--- config.mk ---
export PLATFORM = ihp-sg13g2
export DESIGN_NAME = mem_port_arbiter
export DESIGN_NICKNAME = d
export VERILOG_FILES = /design/src/rtl/mem_port_arbiter.sv
export SDC_FILE = /design/constraint.sdc
export NUM_CORES = 1
export LEC_CHECK = 0
export ABC_AREA = 1
export BUFFER_PORTS_ARGS = -buffer_cell sg13g2_buf_4
export CORE_ASPECT_RATIO = 0.6
export CORE_MARGIN = 20
export CORE_UTILIZATION = 30
export DETAILED_ROUTE_END_ITERATION = 10
export PLACE_DENSITY_LB_ADDON = 0.12
export SETUP_SLACK_MARGIN = 0.5
export SLEW_MARGIN = 20
export SYNTH_ARGS = -nofsm -noshare
export SYNTH_HDL_FRONTEND = slang
export SYNTH_SLANG_ARGS = --single-unit
--- constraint.sdc ---
create_clock -name clk -period 2.5 [get_ports clk]
set_input_delay 0.75 -clock clk [delete_from_list [all_inputs] [get_ports clk]]
set_output_delay 0.75 -clock clk [all_outputs]
set_load 0.1 [all_outputs]
--- src/rtl/mem_port_arbiter.sv ---
// rtl/mem_port_arbiter.sv - shares one external memory port between IF and MEM stages
//
// Ports:
//   clk, reset_n                     clock and asynchronous active-low reset
//   if_req/if_addr -> if_rdata/if_done          instruction fetch request and completion
//   dm_read/dm_write/dm_addr/dm_wdata -> dm_rdata/dm_done   data load/store and completion
//   mem_req/mem_we/mem_addr/mem_wdata, mem_rdata/mem_ready  external memory handshake
//   if_stall, pipe_stall             combinational pipeline freeze signals
//   bus_err                          sticky memory timeout flag
module mem_port_arbiter #(
  parameter int WIDTH   = 32,
  parameter int TIMEOUT = 255
) (
  input  logic             clk,
  input  logic             reset_n,
  input  logic             if_req,
  input  logic [WIDTH-1:0] if_addr,
  output logic [WIDTH-1:0] if_rdata,
  output logic             if_done,
  input  logic             dm_read,
  input  logic             dm_write,
  input  logic [WIDTH-1:0] dm_addr,
  input  logic [WIDTH-1:0] dm_wdata,
  output logic [WIDTH-1:0] dm_rdata,
  output logic             dm_done,
  output logic             mem_req,
  output logic             mem_we,
  output logic [WIDTH-1:0] mem_addr,
  output logic [WIDTH-1:0] mem_wdata,
  input  logic [WIDTH-1:0] mem_rdata,
  input  logic             mem_ready,
  output logic             if_stall,
  output logic             pipe_stall,
  output logic             bus_err
);

  localparam logic [1:0] S_IDLE  = 2'd0;
  localparam logic [1:0] S_FETCH = 2'd1;
  localparam logic [1:0] S_DATA  = 2'd2;
  localparam logic [1:0] S_RESP  = 2'd3;

  // Counter value on the last permitted wait cycle; mem_req is high for
  // exactly TIMEOUT cycles when the memory never answers.
  localparam logic [15:0] CNT_LAST = 16'(TIMEOUT - 1);

  logic [1:0]       state_q, state_d;
  logic [15:0]      cnt_q, cnt_d;
  logic             mem_req_q, mem_req_d;
  logic             mem_we_q, mem_we_d;
  logic [WIDTH-1:0] mem_addr_q, mem_addr_d;
  logic [WIDTH-1:0] mem_wdata_q, mem_wdata_d;
  logic [WIDTH-1:0] if_rdata_q, if_rdata_d;
  logic [WIDTH-1:0] dm_rdata_q, dm_rdata_d;
  logic             if_done_q, if_done_d;
  logic             dm_done_q, dm_done_d;
  logic             bus_err_q, bus_err_d;

  always_comb begin
    state_d     = state_q;
    cnt_d       = cnt_q;
    mem_req_d   = mem_req_q;
    mem_we_d    = mem_we_q;
    mem_addr_d  = mem_addr_q;
    mem_wdata_d = mem_wdata_q;
    if_rdata_d  = if_rdata_q;
    dm_rdata_d  = dm_rdata_q;
    if_done_d   = 1'b0;
    dm_done_d   = 1'b0;
    bus_err_d   = bus_err_q;

    case (state_q)
      S_IDLE: begin
        // Data wins over fetch: it belongs to the older instruction.
        if (dm_read || dm_write) begin
          state_d     = S_DATA;
          mem_req_d   = 1'b1;
          mem_we_d    = dm_write;
          mem_addr_d  = dm_addr;
          mem_wdata_d = dm_wdata;
          cnt_d       = 16'd0;
        end else if (if_req) begin
          state_d    = S_FETCH;
          mem_req_d  = 1'b1;
          mem_we_d   = 1'b0;
          mem_addr_d = if_addr;
          cnt_d      = 16'd0;
        end
      end
      S_FETCH, S_DATA: begin
        if (mem_ready || (cnt_q == CNT_LAST)) begin
          state_d   = S_RESP;
          mem_req_d = 1'b0;
          mem_we_d  = 1'b0;
          cnt_d     = 16'd0;
          if (!mem_ready) begin
            bus_err_d = 1'b1;
          end
          // A timed-out access still completes, returning zero data.
          if (state_q == S_FETCH) begin
            if_done_d  = 1'b1;
            if_rdata_d = mem_ready ? mem_rdata : '0;
          end else begin
            dm_done_d = 1'b1;
            if (!mem_ready) begin
              dm_rdata_d = '0;
            end else if (!mem_we_q) begin
              dm_rdata_d = mem_rdata;
            end
          end
        end else begin
          cnt_d = cnt_q + 16'd1;
        end
      end
      default: begin
        // RESP: requests are deliberately not sampled here so a request still
        // held for the serviced access is not issued a second time.
        state_d = S_IDLE;
      end
    endcase
  end

  always_ff @(posedge clk or negedge reset_n) begin
    if (!reset_n) begin
      state_q     <= S_IDLE;
      cnt_q       <= 16'd0;
      mem_req_q   <= 1'b0;
      mem_we_q    <= 1'b0;
      mem_addr_q  <= '0;
      mem_wdata_q <= '0;
      if_rdata_q  <= '0;
      dm_rdata_q  <= '0;
      if_done_q   <= 1'b0;
      dm_done_q   <= 1'b0;
      bus_err_q   <= 1'b0;
    end else begin
      state_q     <= state_d;
      cnt_q       <= cnt_d;
      mem_req_q   <= mem_req_d;
      mem_we_q    <= mem_we_d;
      mem_addr_q  <= mem_addr_d;
      mem_wdata_q <= mem_wdata_d;
      if_rdata_q  <= if_rdata_d;
      dm_rdata_q  <= dm_rdata_d;
      if_done_q   <= if_done_d;
      dm_done_q   <= dm_done_d;
      bus_err_q   <= bus_err_d;
    end
  end

  assign mem_req   = mem_req_q;
  assign mem_we    = mem_we_q;
  assign mem_addr  = mem_addr_q;
  assign mem_wdata = mem_wdata_q;
  assign if_rdata  = if_rdata_q;
  assign dm_rdata  = dm_rdata_q;
  assign if_done   = if_done_q;
  assign dm_done   = dm_done_q;
  assign bus_err   = bus_err_q;

  // Stalls release on the done cycle so the pipeline advances at that edge.
  assign pipe_stall = (dm_read | dm_write) & ~dm_done_q;
  assign if_stall   = (if_req & ~if_done_q) | pipe_stall;

endmodule

Yosys cells after proc, flatten, opt, wreduce, memory -nomap -nowiden
Index checks and enable logic that the tools add are counted. W data, S select, Z words.

Bits in registers: 151. Bits of input ports: 134. Output and inout bits: 135. Word-level logic and storage cells: 66.

$add $sub $neg: 1. Eq/ne operators: 6. Muxes and demuxes: 26. Bitwise gates (word level): 8. Reduce and logical (&&, ||, !) cells: 14.

Operators by type and width (count): $mux W32 (5); $mux W16 (3); $pmux W16 S2 (1); $add A16 B1 Y16 const B (1); $eq A16 B8 Y1 const B (1); $mux W1 (11); $reduce_and A3 Y1 (3); $reduce_and A2 Y1 (4); $mux W2 (3); $ne A2 B2 Y1 const B (2); $not A1 Y1 (4); $pmux W1 S2 (2); $pmux W2 S2 (1); $reduce_and A4 Y1 (1); $reduce_bool A2 Y1 (2); $ne A3 B3 Y1 const B (1); $and A1 B1 Y1 (2); $eq A2 B1 Y1 const B (1); $eq A2 B2 Y1 const B (1); $logic_not A2 Y1 (1); $logic_or A1 B1 Y1 (2); $or A1 B1 Y1 (2); $reduce_or A2 Y1 (1).

Depth between registers and ports, before layout
Gate-level depths: netlist (run 1).

Depth after elaboration: 4. Gate-level depth with buffers: 11. Depth with buffers taken out: 10.

Least setup slack after synthesis (run 1)
OpenSTA, ideal clock, no wires.

Path kind: in2out. Start point: input dm_write. End point: output if_stall. Data arrival time: 1.847 ns. Required time: 1.750 ns. Setup slack: -0.097 ns. Stages on the path: 4. Buffers on the path: 2. Path through: nor2_1 > buf_1 > buf_1 > o21ai_1.

Cells in the longest elaborated chain, start to end: 3.

RTL lines: start, declared (RTL line 21) `input logic dm_write,`; $or A1 B1 Y1 (RTL line 161) `assign pipe_stall = (dm_read | dm_write) & ~dm_done_q;`; $and A1 B1 Y1 (RTL line 161); $or A1 B1 Y1 (RTL line 162) `assign if_stall = (if_req & ~if_done_q) | pipe_stall;`; end, declared (RTL line 32) `output logic if_stall,`.

Every way passes these cells.

Final worst setup path (run 1)
Ends and elaborated chain as after synthesis.

==> results of run 1 <==
==> report_power, final <==
group	switching, µW	internal (µW)	total, µW
registers	402	4720	5120
clock network	856	1910	2760
logic	4520	1630	6140
==> cell type report <==
| cell class | instances | area [µm²] | share of cell area (%) |
|---|---|---|---|
| Clock buffer | 49 | 1504 | 8.651 |
| Clock inverter | 9 | 48.99 | 0.2817 |
| Inverter | 18 | 101.6 | 0.5844 |
| Multi-Input combinational cell | 417 | 3837 | 22.07 |
| Sequential cell | 151 | 7397 | 42.54 |
| Timing Repair Buffer | 349 | 4498 | 25.87 |
==> state kept, by name, summed over array words and instances, names as in the netlist <==
register	count
state_q	2
mem_wdata	32
dm_rdata	32
cnt_q	16
mem_req	1
dm_done	1
bus_err	1
mem_we	1
if_rdata	32
if_done	1
mem_addr	32
==> stage by stage <==
step / utilization [%] / power, µW / instance area, µm² / setup WS (ns)
global route: 46.36 / 14530 / 17390 / 0.5191
CTS: 46.36 / 14150 / 17390 / 0.5450
detailed placement: 42.20 / 11350 / 15830 / 0.4196
finish: 46.36 / 14030 / 17390 / 0.5635
floorplan: - / 9427 / 11730 / 0.05828
global placement: 42.20 / 11320 / 15830 / 0.4817
==> cells in the mapped netlist <==
master	count
sg13g2_nand3_1	9
sg13g2_nor3_2	2
sg13g2_a21o_1	1
sg13g2_a21oi_1	35
sg13g2_nor2_2	3
sg13g2_o21ai_1	110
sg13g2_inv_2	2
sg13g2_xor2_1	1
sg13g2_nand2_2	5
sg13g2_buf_2	5
sg13g2_buf_4	8
sg13g2_nor3_1	6
sg13g2_nor2_1	49
sg13g2_mux2_1	32
sg13g2_nand4_1	2
sg13g2_inv_1	16
sg13g2_nor4_1	2
sg13g2_nand2_1	115
sg13g2_and2_1	2
sg13g2_dfrbpq_1	151
sg13g2_nor2b_2	1
sg13g2_nand2b_2	1
sg13g2_nor2b_1	2
sg13g2_nand3b_1	1
sg13g2_nand2b_1	38
sg13g2_buf_1	24
==> final timing paths <==
kind / from / endpoint / slack [ns]
worst max-delay path: dm_write / if_stall / 0.56
worst min-delay path: dm_rdata[11] / dm_rdata[11] / 0.29
worst max register to register: cnt_q[2] / dm_rdata[6] / 0.76
worst min register to register: dm_rdata[11] / dm_rdata[11] / 0.29
max in group asynchronous: reset_n / if_rdata[18] / 1.26
min in group asynchronous: reset_n / dm_rdata[15] / 0.61
==> worst max-delay path: stages <==
cell	delay (ns)
sg13g2_buf_4	0.07
sg13g2_nor2_2	0.05
sg13g2_o21ai_1	0.11
sg13g2_buf_4	0.20
==> metal layers <==
metal | global-route usage (%) | up-vias | wire length, µm
Metal5 | 0 | - | 0
Metal4 | 0.06913 | 0 | 144
Metal3 | 13.20 | 22 | 15590
Metal2 | 15.98 | 2557 | 16040
Metal1 | - | 2938 | -
==> kinds of logic after synthesis <==
kind of cell / after synthesis / synth area share [%]
AND/OR/NAND/NOR: 238 / 16.37
flip-flops: 151 / 63.40
AO/OA/AOI/OAI: 146 / 11.38
buffers and inverters: 55 / 3.747
multiplexers: 32 / 4.976
XOR/XNOR: 1 / 0.1244
==> results.md, run 1 <==
- DRC violation count after routing: 0
- Critical path endpoint category: output port
- I/O Buffers: about 270
- Total of flip-flops plus latches after synthesis: 151
- Worst Hold Class: flop to flop
- Total of max-cap violations: 0
- Depth of the most critical reg-to-reg path: 9
- Fill cell count: 2207
- Post-DP HPWL: 26300 µm
- Syn nets: 757
- RSZ-0062 raised after global routing: no
- Maximum VDD drop: 0.008134 V
- Total I/O pin count: 269
- Final hold vios: 0
- Crit Path Max Fanout: 3
- # resized after CTS: 0
- Run status: finished, violations left
- Leakage power figure: 1.403 µW
- Core area: around 38000 µm²
- Setup TNS: 0 ns
- Most common library cell in the layout ignoring fill and taps: sg13g2_buf_4
- Distinct cell type count of the synthesized netlist: 26
- Per-cell routed wire length: roughly 32 µm
- Starting Density: just over 30%
- Hold_buf cts: 0
- DRT Wirelength: roughly 32000 µm
- Endpoint arrival time on the critical path: between 1 and 1.5 ns
- Proportion of synthesized chip area in sequential cells: 63.40%
- Antenna violation net count after detailed routing: 0
- Number of tap cells added at floorplan: 0
- Category of the most critical setup path: input pin to output port
- Die Width: 294.6 µm
- Drt pass-1 iters: 4
- Number of H-tree levels: 5
- Area share of the leading cell type in the synthesized netlist: a little under two thirds
- Synth top area cells: sg13g2_dfrbpq_1 63%, sg13g2_o21ai_1 8.6%, sg13g2_nand2_1 7.2%, sg13g2_mux2_1 5.0%, sg13g2_nor2_1 3.0%
- Starting DRC count in detailed routing: 154
- Die Height: 192.8 µm
- Buffer count from post-CTS setup fixing: 1
- Cell at the root of the clock tree: sg13g2_buf_8
- Overflow after GRT: 0
- Antenna violations before repair: 0
- TritonCTS clock tree: built
- Worst-path clk slew: 0.02 ns
- Slew at the pin closest to its max-slew limit: 0.3176 ns
- Clock sink count: approximately 150
- Area added between synthesis and finish: 49.01%
- Violated checks: fanout limit
- Number of nets in the finished design: 1120
- Relative slew slack: between 80% and 90%
- Critical Path Source Type: input pin
- Total number of vias: 5517
- Latest clock arrival within the worst-skew pair: between 0.3 and 0.4 ns
- Min-Delay Path Depth: 2
- N_diodes: 0
- Syn Std Cell Area: approximately 12000 µm²
- Clock Skews: 0.007684 ns
- Buffer levels on the longest clock path: 3
- CTS buffer count: ~50
- Max-slew violation count: 0
- Leading area contributor after synthesis: sg13g2_dfrbpq_1
- Total placed cells including tap cells: 934
- Mean Syn Cell Area: 18.73 µm²
- Final estimated routing congestion in global placement: 0.5409
- Post-DR vias/cell: 5.556
- Highest-count cells in the layout ignoring fill and taps: 269 x sg13g2_buf_4, 151 x sg13g2_dfrbpq_1, 115 x sg13g2_nand2_1
- Number of instances in the synthesized netlist: 623
- Crit share post-route: just under 80%
- Non-filler instance count after layout: 993
- Final critical delay including setup and external delays: 1.936 ns
- FP Rows: 39
- First-pass GRT wire length: 46140 µm
- Yosys Warn Count: 1
- Setup violators final: 0
- Vias in the first global route: between 6k and 7k
- Worst Hold Margin: between 0.2 and 0.3 ns
- Share of layout cells above drive strength 1: 34.24%
- Area of the die: between 50000 and 60000 µm²
- Maximum number of pins on one net before global-route repair: 17
- Global routing usage summed across all routing layers: 7.249%
- Total power divided by cell area: 806.9 nW/µm²
- Req. time, crit path: 1.75 ns
- Pins over their fanout limit: 1
- Fmax: 516.4 MHz
Power figures use the tool's default switching activity.
==> run 2, diff against run 1 <==
==> constraint.sdc (replaced) <==
create_clock -name clk -period 2 [get_ports clk]
set_input_delay 0.6 -clock clk [delete_from_list [all_inputs] [get_ports clk]]
set_output_delay 0.6 -clock clk [all_outputs]
set_load 0.1 [all_outputs]
==> run 2 against run 1 <==
Against the previous run: the flow still finishes with violations (fanout limit); non-clock buffer count up 20; final area up 2.1%; register-to-register slack worse by 0.13 ns; flip-flop and latch count unchanged; count of clock-buffer cells in the layout unchanged; critical path depth unchanged; die area unchanged; setup slack worse by 0.16 ns; clock skew down 0.0023 ns; sequential share of layout area down 0.89 points; critical endpoint unchanged; largest cell class unchanged.
==> results.md, run 2 (synthesis results as in run 1) <==
- Run status: finished, violations left (unchanged)
- Violated checks: fanout limit (unchanged)
- Final critical delay including setup and external delays: between 1.5 and 2 ns
- Slew at the pin closest to its max-slew limit: 0.3232 ns (was 0.3176 ns)
- Max-slew violation count: 0 (unchanged)
- Drt pass-1 iters: 4 (unchanged)
- Crit share post-route: around four fifths
- FF+latch area: 7399 µm² (was 7397 µm²)
- Crit Path Max Fanout: 3 (unchanged)
- Total power divided by cell area: 996.1 nW/µm² (was 806.9 nW/µm²)
- Share of total power in the clock network: 19.4% (was 19.7%)
- I/O Buffers: 268 (unchanged)
- Fill cell count: 2160 (was 2207)
- Antenna violation net count after detailed routing: 0 (unchanged)
- TritonCTS clock tree: built (unchanged)
- Number of nets in the finished design: 1140 (was 1120)
- Starting Density: 31.11% (unchanged)
- Metal3 routed wirelength: 15300 µm (was 15590 µm)
- Vias in the first global route: 6165 (was 6161)
- Antenna violations before repair: 0 (unchanged)
- Total placed cells including tap cells: 944 (was 934)
- Leakage power figure: 1.392 µW (was 1.403 µW)
- Buffer levels on the longest clock path: 3 (unchanged)
- Highest-count cells in the layout ignoring fill and taps: 270 x sg13g2_buf_4, 150 x sg13g2_dfrbpq_1, 113 x sg13g2_nand2_1 (was 269 x sg13g2_buf_4, 151 x sg13g2_dfrbpq_1, 115 x sg13g2_nand2_1)
- Maximum number of pins on one net before global-route repair: 17 (unchanged)
- Die Height: 192.8 µm (unchanged)
- Pins over their fanout limit: 1 (unchanged)
- Total I/O pin count: 269 (unchanged)
- Placed Area: 16000 µm² (was 15830 µm²)
- Internal power: 10450 µW (was 8254 µW)
- Net switching power: 7244 µW (was 5774 µW)
- Final Cell Area: 17760 µm² (was 17390 µm²)
- Area added between synthesis and finish: 52.22% (was 49.01%)
- Share of layout cells above drive strength 1: 35.93% (was 34.24%)
- RSZ-0062 raised after global routing: yes (was no)
- Overflow after GRT: 0 (unchanged)
- DRT Wirelength: 31860 µm (was 31780 µm)
- Fraction of power consumed by sequential logic: 36.3% (was 36.5%)
- Category of the most critical setup path: input pin to output port (unchanged)
- Core area: 37500 µm² (unchanged)
- Clock sink count: 151 (unchanged)
- Maximum VDD drop: 0.01412 V (was 0.008134 V)
- Fmax: 626.9 MHz
- Req. time, crit path: 1.40 ns (was 1.75 ns)
- Wl on Metal2: 16410 µm (was 16040 µm)
- Amount of wire on Metal4 after detailed routing: 143 µm (was 144 µm)
- Final estimated routing congestion in global placement: 0.5352 (was 0.5409)
- Total number of vias: 5650 (was 5517)
- Area used by multi-input combinational logic: 3856 µm² (was 3837 µm²)
- Global routing usage summed across all routing layers: 7.257% (was 7.249%)
- Area of the die: 56790 µm² (unchanged)
- Worst Hold Class: flop to flop (unchanged)
- Cell at the root of the clock tree: sg13g2_buf_8 (unchanged)
- Non-filler instance count after layout: 1013 (was 993)
- Starting DRC count in detailed routing: 182 (was 154)
- Number of H-tree levels: 5 (unchanged)
- Final hold vios: 0 (unchanged)
- FP Rows: 39 (unchanged)
- Worst-path clk slew: 0.02 ns (about the same)
- Latest clock arrival within the worst-skew pair: 0.37 ns (about the same)
- Per-cell routed wire length: 31.45 µm (was 32.00 µm)
- Critical Path Source Type: input pin (unchanged)
- Hold_buf cts: 0 (unchanged)
- Die Width: 294.6 µm (unchanged)
- Worst-case setup slack after placement: 0.1545 ns (was 0.4196 ns)
- N_diodes: 0 (unchanged)
- First-pass GRT wire length: 46350 µm (was 46140 µm)
- Relative slew slack: 87.11% (was 87.33%)
- Switching Share: 40.94% (was 41.16%)
- Endpoint arrival time on the critical path: 1.00 ns (was 1.19 ns)
- CTS buffer count: 49 (unchanged)
- Number of tap cells added at floorplan: 0 (unchanged)
- Combinational group share of total power: 44.3% (was 43.8%)
- Critical path endpoint category: output port (unchanged)
- Post-DP HPWL: 26160 µm (was 26300 µm)
- Total of max-cap violations: 0 (unchanged)
- Post-DR vias/cell: 5.577 (was 5.556)
- Final worst slack: 0.4049 ns (was 0.5635 ns)
- Setup violators final: 0 (unchanged)
- Most common library cell in the layout ignoring fill and taps: sg13g2_buf_4 (unchanged)
- Clock Skews: 0.005350 ns (was 0.007684 ns)
- DRC violation count after routing: 0 (unchanged)
## run 2: area by class of cell
type | count | area share, %
clock buffers | 49 | 8.469
clock inverters | 9 | 0.2758
flip-flops and latches | 151 | 41.66
inverters | 18 | 0.5823
repair buffers | 369 | 27.31
multi-input cells | 417 | 21.71
## run 2: critical path: stages
cell and delay (ns):
sg13g2_buf_16 0.06, sg13g2_nor2_2 0.10, sg13g2_o21ai_1 0.10, sg13g2_buf_8 0.13
## run 2: per-layer routing
metal	vias up	part of all wire, %	track usage [%]
Metal1	2972	-	-
Metal2	2648	52	16.37
Metal3	30	48	12.97
Metal4	0	0.45	0
Metal5	-	0	0
## run 2: power by group through the flow
stage | combinational, µW | clock (µW) | sequential, µW
2_1_floorplan | 1240 | 0 | 10500
3_3_place_gp | 7800 | 0 | 6420
3_5_place_dp | 7830 | 0 | 6450
4_1_cts | 7880 | 3480 | 6440
5_1_grt | 8180 | 3620 | 6530
6_report | 7840 | 3430 | 6420
## run 2: what timing repair did
item / 4_1_cts / 5_1_grt
setup endpoints to repair: 56 / 71
setup buffers: 4 / 7
hold endpoints to repair: 0 / 0
gates resized for setup: 7 / 10
pin swaps: 3 / 2
## run 2: metrics by stage
step | total power (µW) | TNS [ns] | hold slack, ns | utilization, %
after floorplan | 11780 | -0.1423 | 0.2877 | -
after global placement | 14230 | 0 | 0.2806 | 42.68
after detailed placement | 14280 | 0 | 0.2823 | 42.68
after CTS | 17790 | 0 | 0.2926 | 47.11
after global routing | 18330 | 0 | 0.3061 | 47.36
final | 17690 | 0 | 0.2903 | 47.36
## run 2: worst paths after layout
check,from,to,slack (ns),cells after the start
worst max-delay path,dm_read,if_stall,0.40,4
worst min-delay path,dm_rdata[16],dm_rdata[16],0.29,2
worst max register to register,cnt_q[3],cnt_q[15],0.63,9
worst min register to register,dm_rdata[16],dm_rdata[16],0.29,2
max in group asynchronous,reset_n,mem_addr[13],0.95,3
min in group asynchronous,reset_n,dm_rdata[2],0.57,2
==> run 3, diff against run 2 <==
--- a/config.mk
+++ b/config.mk
@@ -5,7 +5,7 @@
 export SDC_FILE = /design/constraint.sdc
 export NUM_CORES = 1
 export LEC_CHECK = 0
-export ABC_AREA = 1
+export ABC_AREA = 0
 export BUFFER_PORTS_ARGS = -buffer_cell sg13g2_buf_4
 export CORE_ASPECT_RATIO = 0.6
 export CORE_MARGIN = 20
==> constraint.sdc (replaced) <==
create_clock -name clk -period 1.3 [get_ports clk]
set_input_delay 0.39 -clock clk [delete_from_list [all_inputs] [get_ports clk]]
set_output_delay 0.39 -clock clk [all_outputs]
set_load 0.1 [all_outputs]
==> run 3 against run 2 <==
Against the previous run: the run still ends with fanout limit unresolved; worst hold slack got worse by 0.080 ns; synthesized cell count fell by 1.9%; via count rose by 13%; final area rose by 42%; register-to-register slack got worse by 0.54 ns; utilization increased by 11 points; global-route usage up 0.45 points; final cell count rose by 12%; largest cell class is now buffers; highest routed layer unchanged.
==> results.md, run 3 <==
- Overall power consumption: 36640 µW (was 17690 µW)
- Antenna violation net count after detailed routing: 0 (unchanged)
- Global routing usage summed across all routing layers: 7.711% (was 7.257%)
- Yosys Warn Count: 1 (unchanged)
- Setup TNS: 0 ns (unchanged)
- DRT Wirelength: 38170 µm (was 31860 µm)
- Area of the die: 62680 µm² (was 56790 µm²)
- Crit Path Max Fanout: 2 (was 3)
- DRC violation count after routing: 0 (unchanged)
- Commonest register cell after synthesis: sg13g2_dfrbpq_1 (unchanged)
- Internal power: 23760 µW (was 10450 µW)
- Overflow after GRT: 0 (unchanged)
- Syn Std Cell Area: 13140 µm² (was 11670 µm²)
- Relative slew slack: 88.52% (was 87.11%)
- Syn nets: 745 (was 757)
- Total I/O pin count: 269 (unchanged)
- Category of the most critical setup path: flop to output port (was input pin to output port)
- Post-DR vias/cell: 5.621 (was 5.577)
- Starting DRC count in detailed routing: 354 (was 182)
- Fmax: 795.3 MHz
- Final hold vios: 0 (unchanged)
- Final estimated routing congestion in global placement: 0.5751 (was 0.5352)
- Clock sink count: 151 (unchanged)
- Endpoint arrival time on the critical path: 0.87 ns (was 1.00 ns)
- Number of tap cells added at floorplan: 0 (unchanged)
- First-pass GRT wire length: 55050 µm (was 46350 µm)
- Pins over their fanout limit: 1 (unchanged)
- Die Width: 310.1 µm (was 294.6 µm)
- Synth top area cells: sg13g2_dfrbpq_1 56%, sg13g2_mux2_1 13%, sg13g2_a21o_1 6.7%, sg13g2_nor2b_1 4.7%, sg13g2_a22oi_1 3.0% (was sg13g2_dfrbpq_1 63%, sg13g2_o21ai_1 8.6%, sg13g2_nand2_1 7.2%, sg13g2_mux2_1 5.0%, sg13g2_nor2_1 3.0%)
- Vias in the first global route: 7009 (was 6165)
- Distinct cell type count of the synthesized netlist: 31 (was 26)
- Number of nets in the finished design: 1265 (was 1140)
- Total number of vias: 6402 (was 5650)
- Violated checks: fanout limit (unchanged)
- Fraction of power consumed by sequential logic: 30.7% (was 36.3%)
- FF+latch area: 7662 µm² (was 7399 µm²)
- Req. time, crit path: 0.91 ns (was 1.40 ns)
- FP Rows: 42 (was 39)
- Area used by multi-input combinational logic: 4964 µm² (was 3856 µm²)
- Proportion of synthesized chip area in sequential cells: 56.32% (was 63.40%)
- Mean Syn Cell Area: 21.50 µm² (was 18.73 µm²)
- Leakage power figure: 1.469 µW (was 1.392 µW)
- Run status: finished, violations left (unchanged)
- I/O Buffers: 268 (unchanged)
- Critical Path Source Type: flop (was input pin)
- Clock Skews: 0.005715 ns (was 0.005350 ns)
- Most common library cell in the layout ignoring fill and taps: sg13g2_buf_1 (was sg13g2_buf_4)
- Slew at the pin closest to its max-slew limit: 0.2880 ns (was 0.3232 ns)
- Maximum VDD drop: 0.02599 V (was 0.01412 V)
- Crit share post-route: 96.72%
- Worst-path clk slew: 0.03 ns (was 0.02 ns)
- N_diodes: 0 (unchanged)
- Maximum number of pins on one net before global-route repair: 17 (unchanged)
- Number of instances in the synthesized netlist: 611 (was 623)
- Die Height: 202.1 µm (was 192.8 µm)
- Synth cell count leaders: 151 x sg13g2_dfrbpq_1, 97 x sg13g2_mux2_1, 69 x sg13g2_a21o_1 (was 151 x sg13g2_dfrbpq_1, 115 x sg13g2_nand2_1, 110 x sg13g2_o21ai_1)
- Worst Hold Class: input pin to flop (was flop to flop)
- Antenna violations before repair: 0 (unchanged)
- Per-cell routed wire length: 33.51 µm (was 31.45 µm)
- TritonCTS clock tree: built (unchanged)
- Share of layout cells above drive strength 1: 50.48% (was 35.93%)
- Post-DP HPWL: 28570 µm (was 26160 µm)
- RSZ-0062 raised after global routing: yes (unchanged)
- Switching Share: 35.16% (was 40.94%)
- Total of max-cap violations: 0 (unchanged)
- Leading area contributor after synthesis: sg13g2_dfrbpq_1 (unchanged)
- Net switching power: 12880 µW (was 7244 µW)
- Drt pass-1 iters: 4 (unchanged)
- Cell at the root of the clock tree: sg13g2_buf_8 (unchanged)
- Share of total power in the clock network: 14.5% (was 19.4%)
- Number of H-tree levels: 5 (unchanged)
- Setup violators final: 0 (unchanged)
- Critical path endpoint category: output port (unchanged)
- Max-slew violation count: 0 (unchanged)
- Final critical delay including setup and external delays: 1.257 ns
- Area added between synthesis and finish: 91.75% (was 52.22%)
- Final Core Density: 58.82% (was 47.36%)
- CTS buffer count: 49 (unchanged)
- Latest clock arrival within the worst-skew pair: 0.37 ns (about the same)
- Core area: 42830 µm² (was 37500 µm²)
- Most common cell in the netlist: sg13g2_dfrbpq_1 (unchanged)
- Combinational group share of total power: 54.8% (was 44.3%)
- Area share of the leading cell type in the synthesized netlist: 56.32% (was 63.40%)
- Fill cell count: 2034 (was 2160)
- Total power divided by cell area: 1455 nW/µm² (was 996.1 nW/µm²)
- Buffer levels on the longest clock path: 3 (unchanged)
- Total of flip-flops plus latches after synthesis: 151 (unchanged)
- Highest-count cells in the layout ignoring fill and taps: 174 x sg13g2_buf_1, 159 x sg13g2_buf_16, 146 x sg13g2_dfrbpq_2 (was 270 x sg13g2_buf_4, 150 x sg13g2_dfrbpq_1, 113 x sg13g2_nand2_1)
- Starting Density: 30.67% (was 31.11%)
==> run 3: cell types whose count changed after synthesis, sizes merged, moves of 8 or more <==
cell	before	now
nor2	52	6
mux2	32	97
nand2	120	13
a22oi	0	36
inv	18	10
a21oi	35	14
and2	2	37
o21ai	110	19
nand2b	39	6
a21o	1	69
nor2b	3	70
buf	37	53
==> run 3: final cells by class <==
| cell class | count | share of cell area (%) |
|---|---|---|
| multi-input combinational | 397 | 19.71 |
| inverter | 10 | 0.2593 |
| clock buffer | 50 | 6.000 |
| clock inverter | 9 | 0.1945 |
| sequential | 151 | 30.42 |
| timing repair buffer | 522 | 43.42 |
==> run 3: path summary, 6_finish.rpt <==
check | start | end | slack (ns) | depth (start not counted)
worst min-delay path | dm_wdata[2] | mem_wdata[2] | 0.21 | 2
worst max register to register | cnt_q[8] | if_rdata[9] | 0.09 | 7
max in group asynchronous | reset_n | mem_wdata[5] | 0.62 | 4
min in group asynchronous | reset_n | cnt_q[10] | 0.35 | 2
worst min register to register | cnt_q[3] | cnt_q[3] | 0.32 | 2
worst max-delay path | if_done | if_stall | 0.04 | 3
==> run 3: critical path, cell delays in order, from the launching register on <==
cell and delay, ns:
sg13g2_dfrbpq_2 0.18, sg13g2_nand2b_1 0.09, sg13g2_o21ai_1 0.07, sg13g2_buf_8 0.15
==> run 3: cell families after synthesis <==
group,count (synthesis),synth area share (%)
muxes,97,13.40
DFF,151,56.32
buffers and inverters,63,6.534
and+or+nand+nor,159,11.45
AOI/OAI and AO/OA,140,12.19
xor gates and xnor gates,1,0.1105
==> run 3: repair_timing <==
action                                  CTS  global route
pin swaps                                74            13
resized for setup                       296            79
hold buffers                              0             0
endpoints found under the setup margin  286           292
setup buffers                           108            36
==> run 3: power by group through the flow <==
stage / Combinational, µW / Sequential (µW) / Clock (µW)
finish: 20100 / 11200 / 5320
global route: 20700 / 11400 / 5620
CTS: 18600 / 11100 / 5390
detailed placement: 13100 / 10500 / 0
global placement: 13000 / 10400 / 0
floorplan: 3320 / 16800 / 0
==> run 3: metrics by stage <==
step | area (µm²) | std cells | setup slack, ns | hold slack, ns
after floorplan | 13830 | 611 | -0.2571 | 0.2712
after global placement | 17650 | 935 | 0.02059 | 0.2890
after detailed placement | 17660 | 936 | -0.05190 | 0.2922
after CTS | 23780 | 1103 | 0.03592 | 0.1759
after global routing | 25190 | 1139 | -0.03543 | 0.1702
final | 25190 | 1139 | 0.04267 | 0.2099
==> run 3: routing by layer <==
layer	share of wire (%)	track usage, %	routed length, µm
Metal2	58	19.72	22280
Metal3	41	11.87	15490
Metal4	1.1	0.1156	402
Metal5	0	0	0
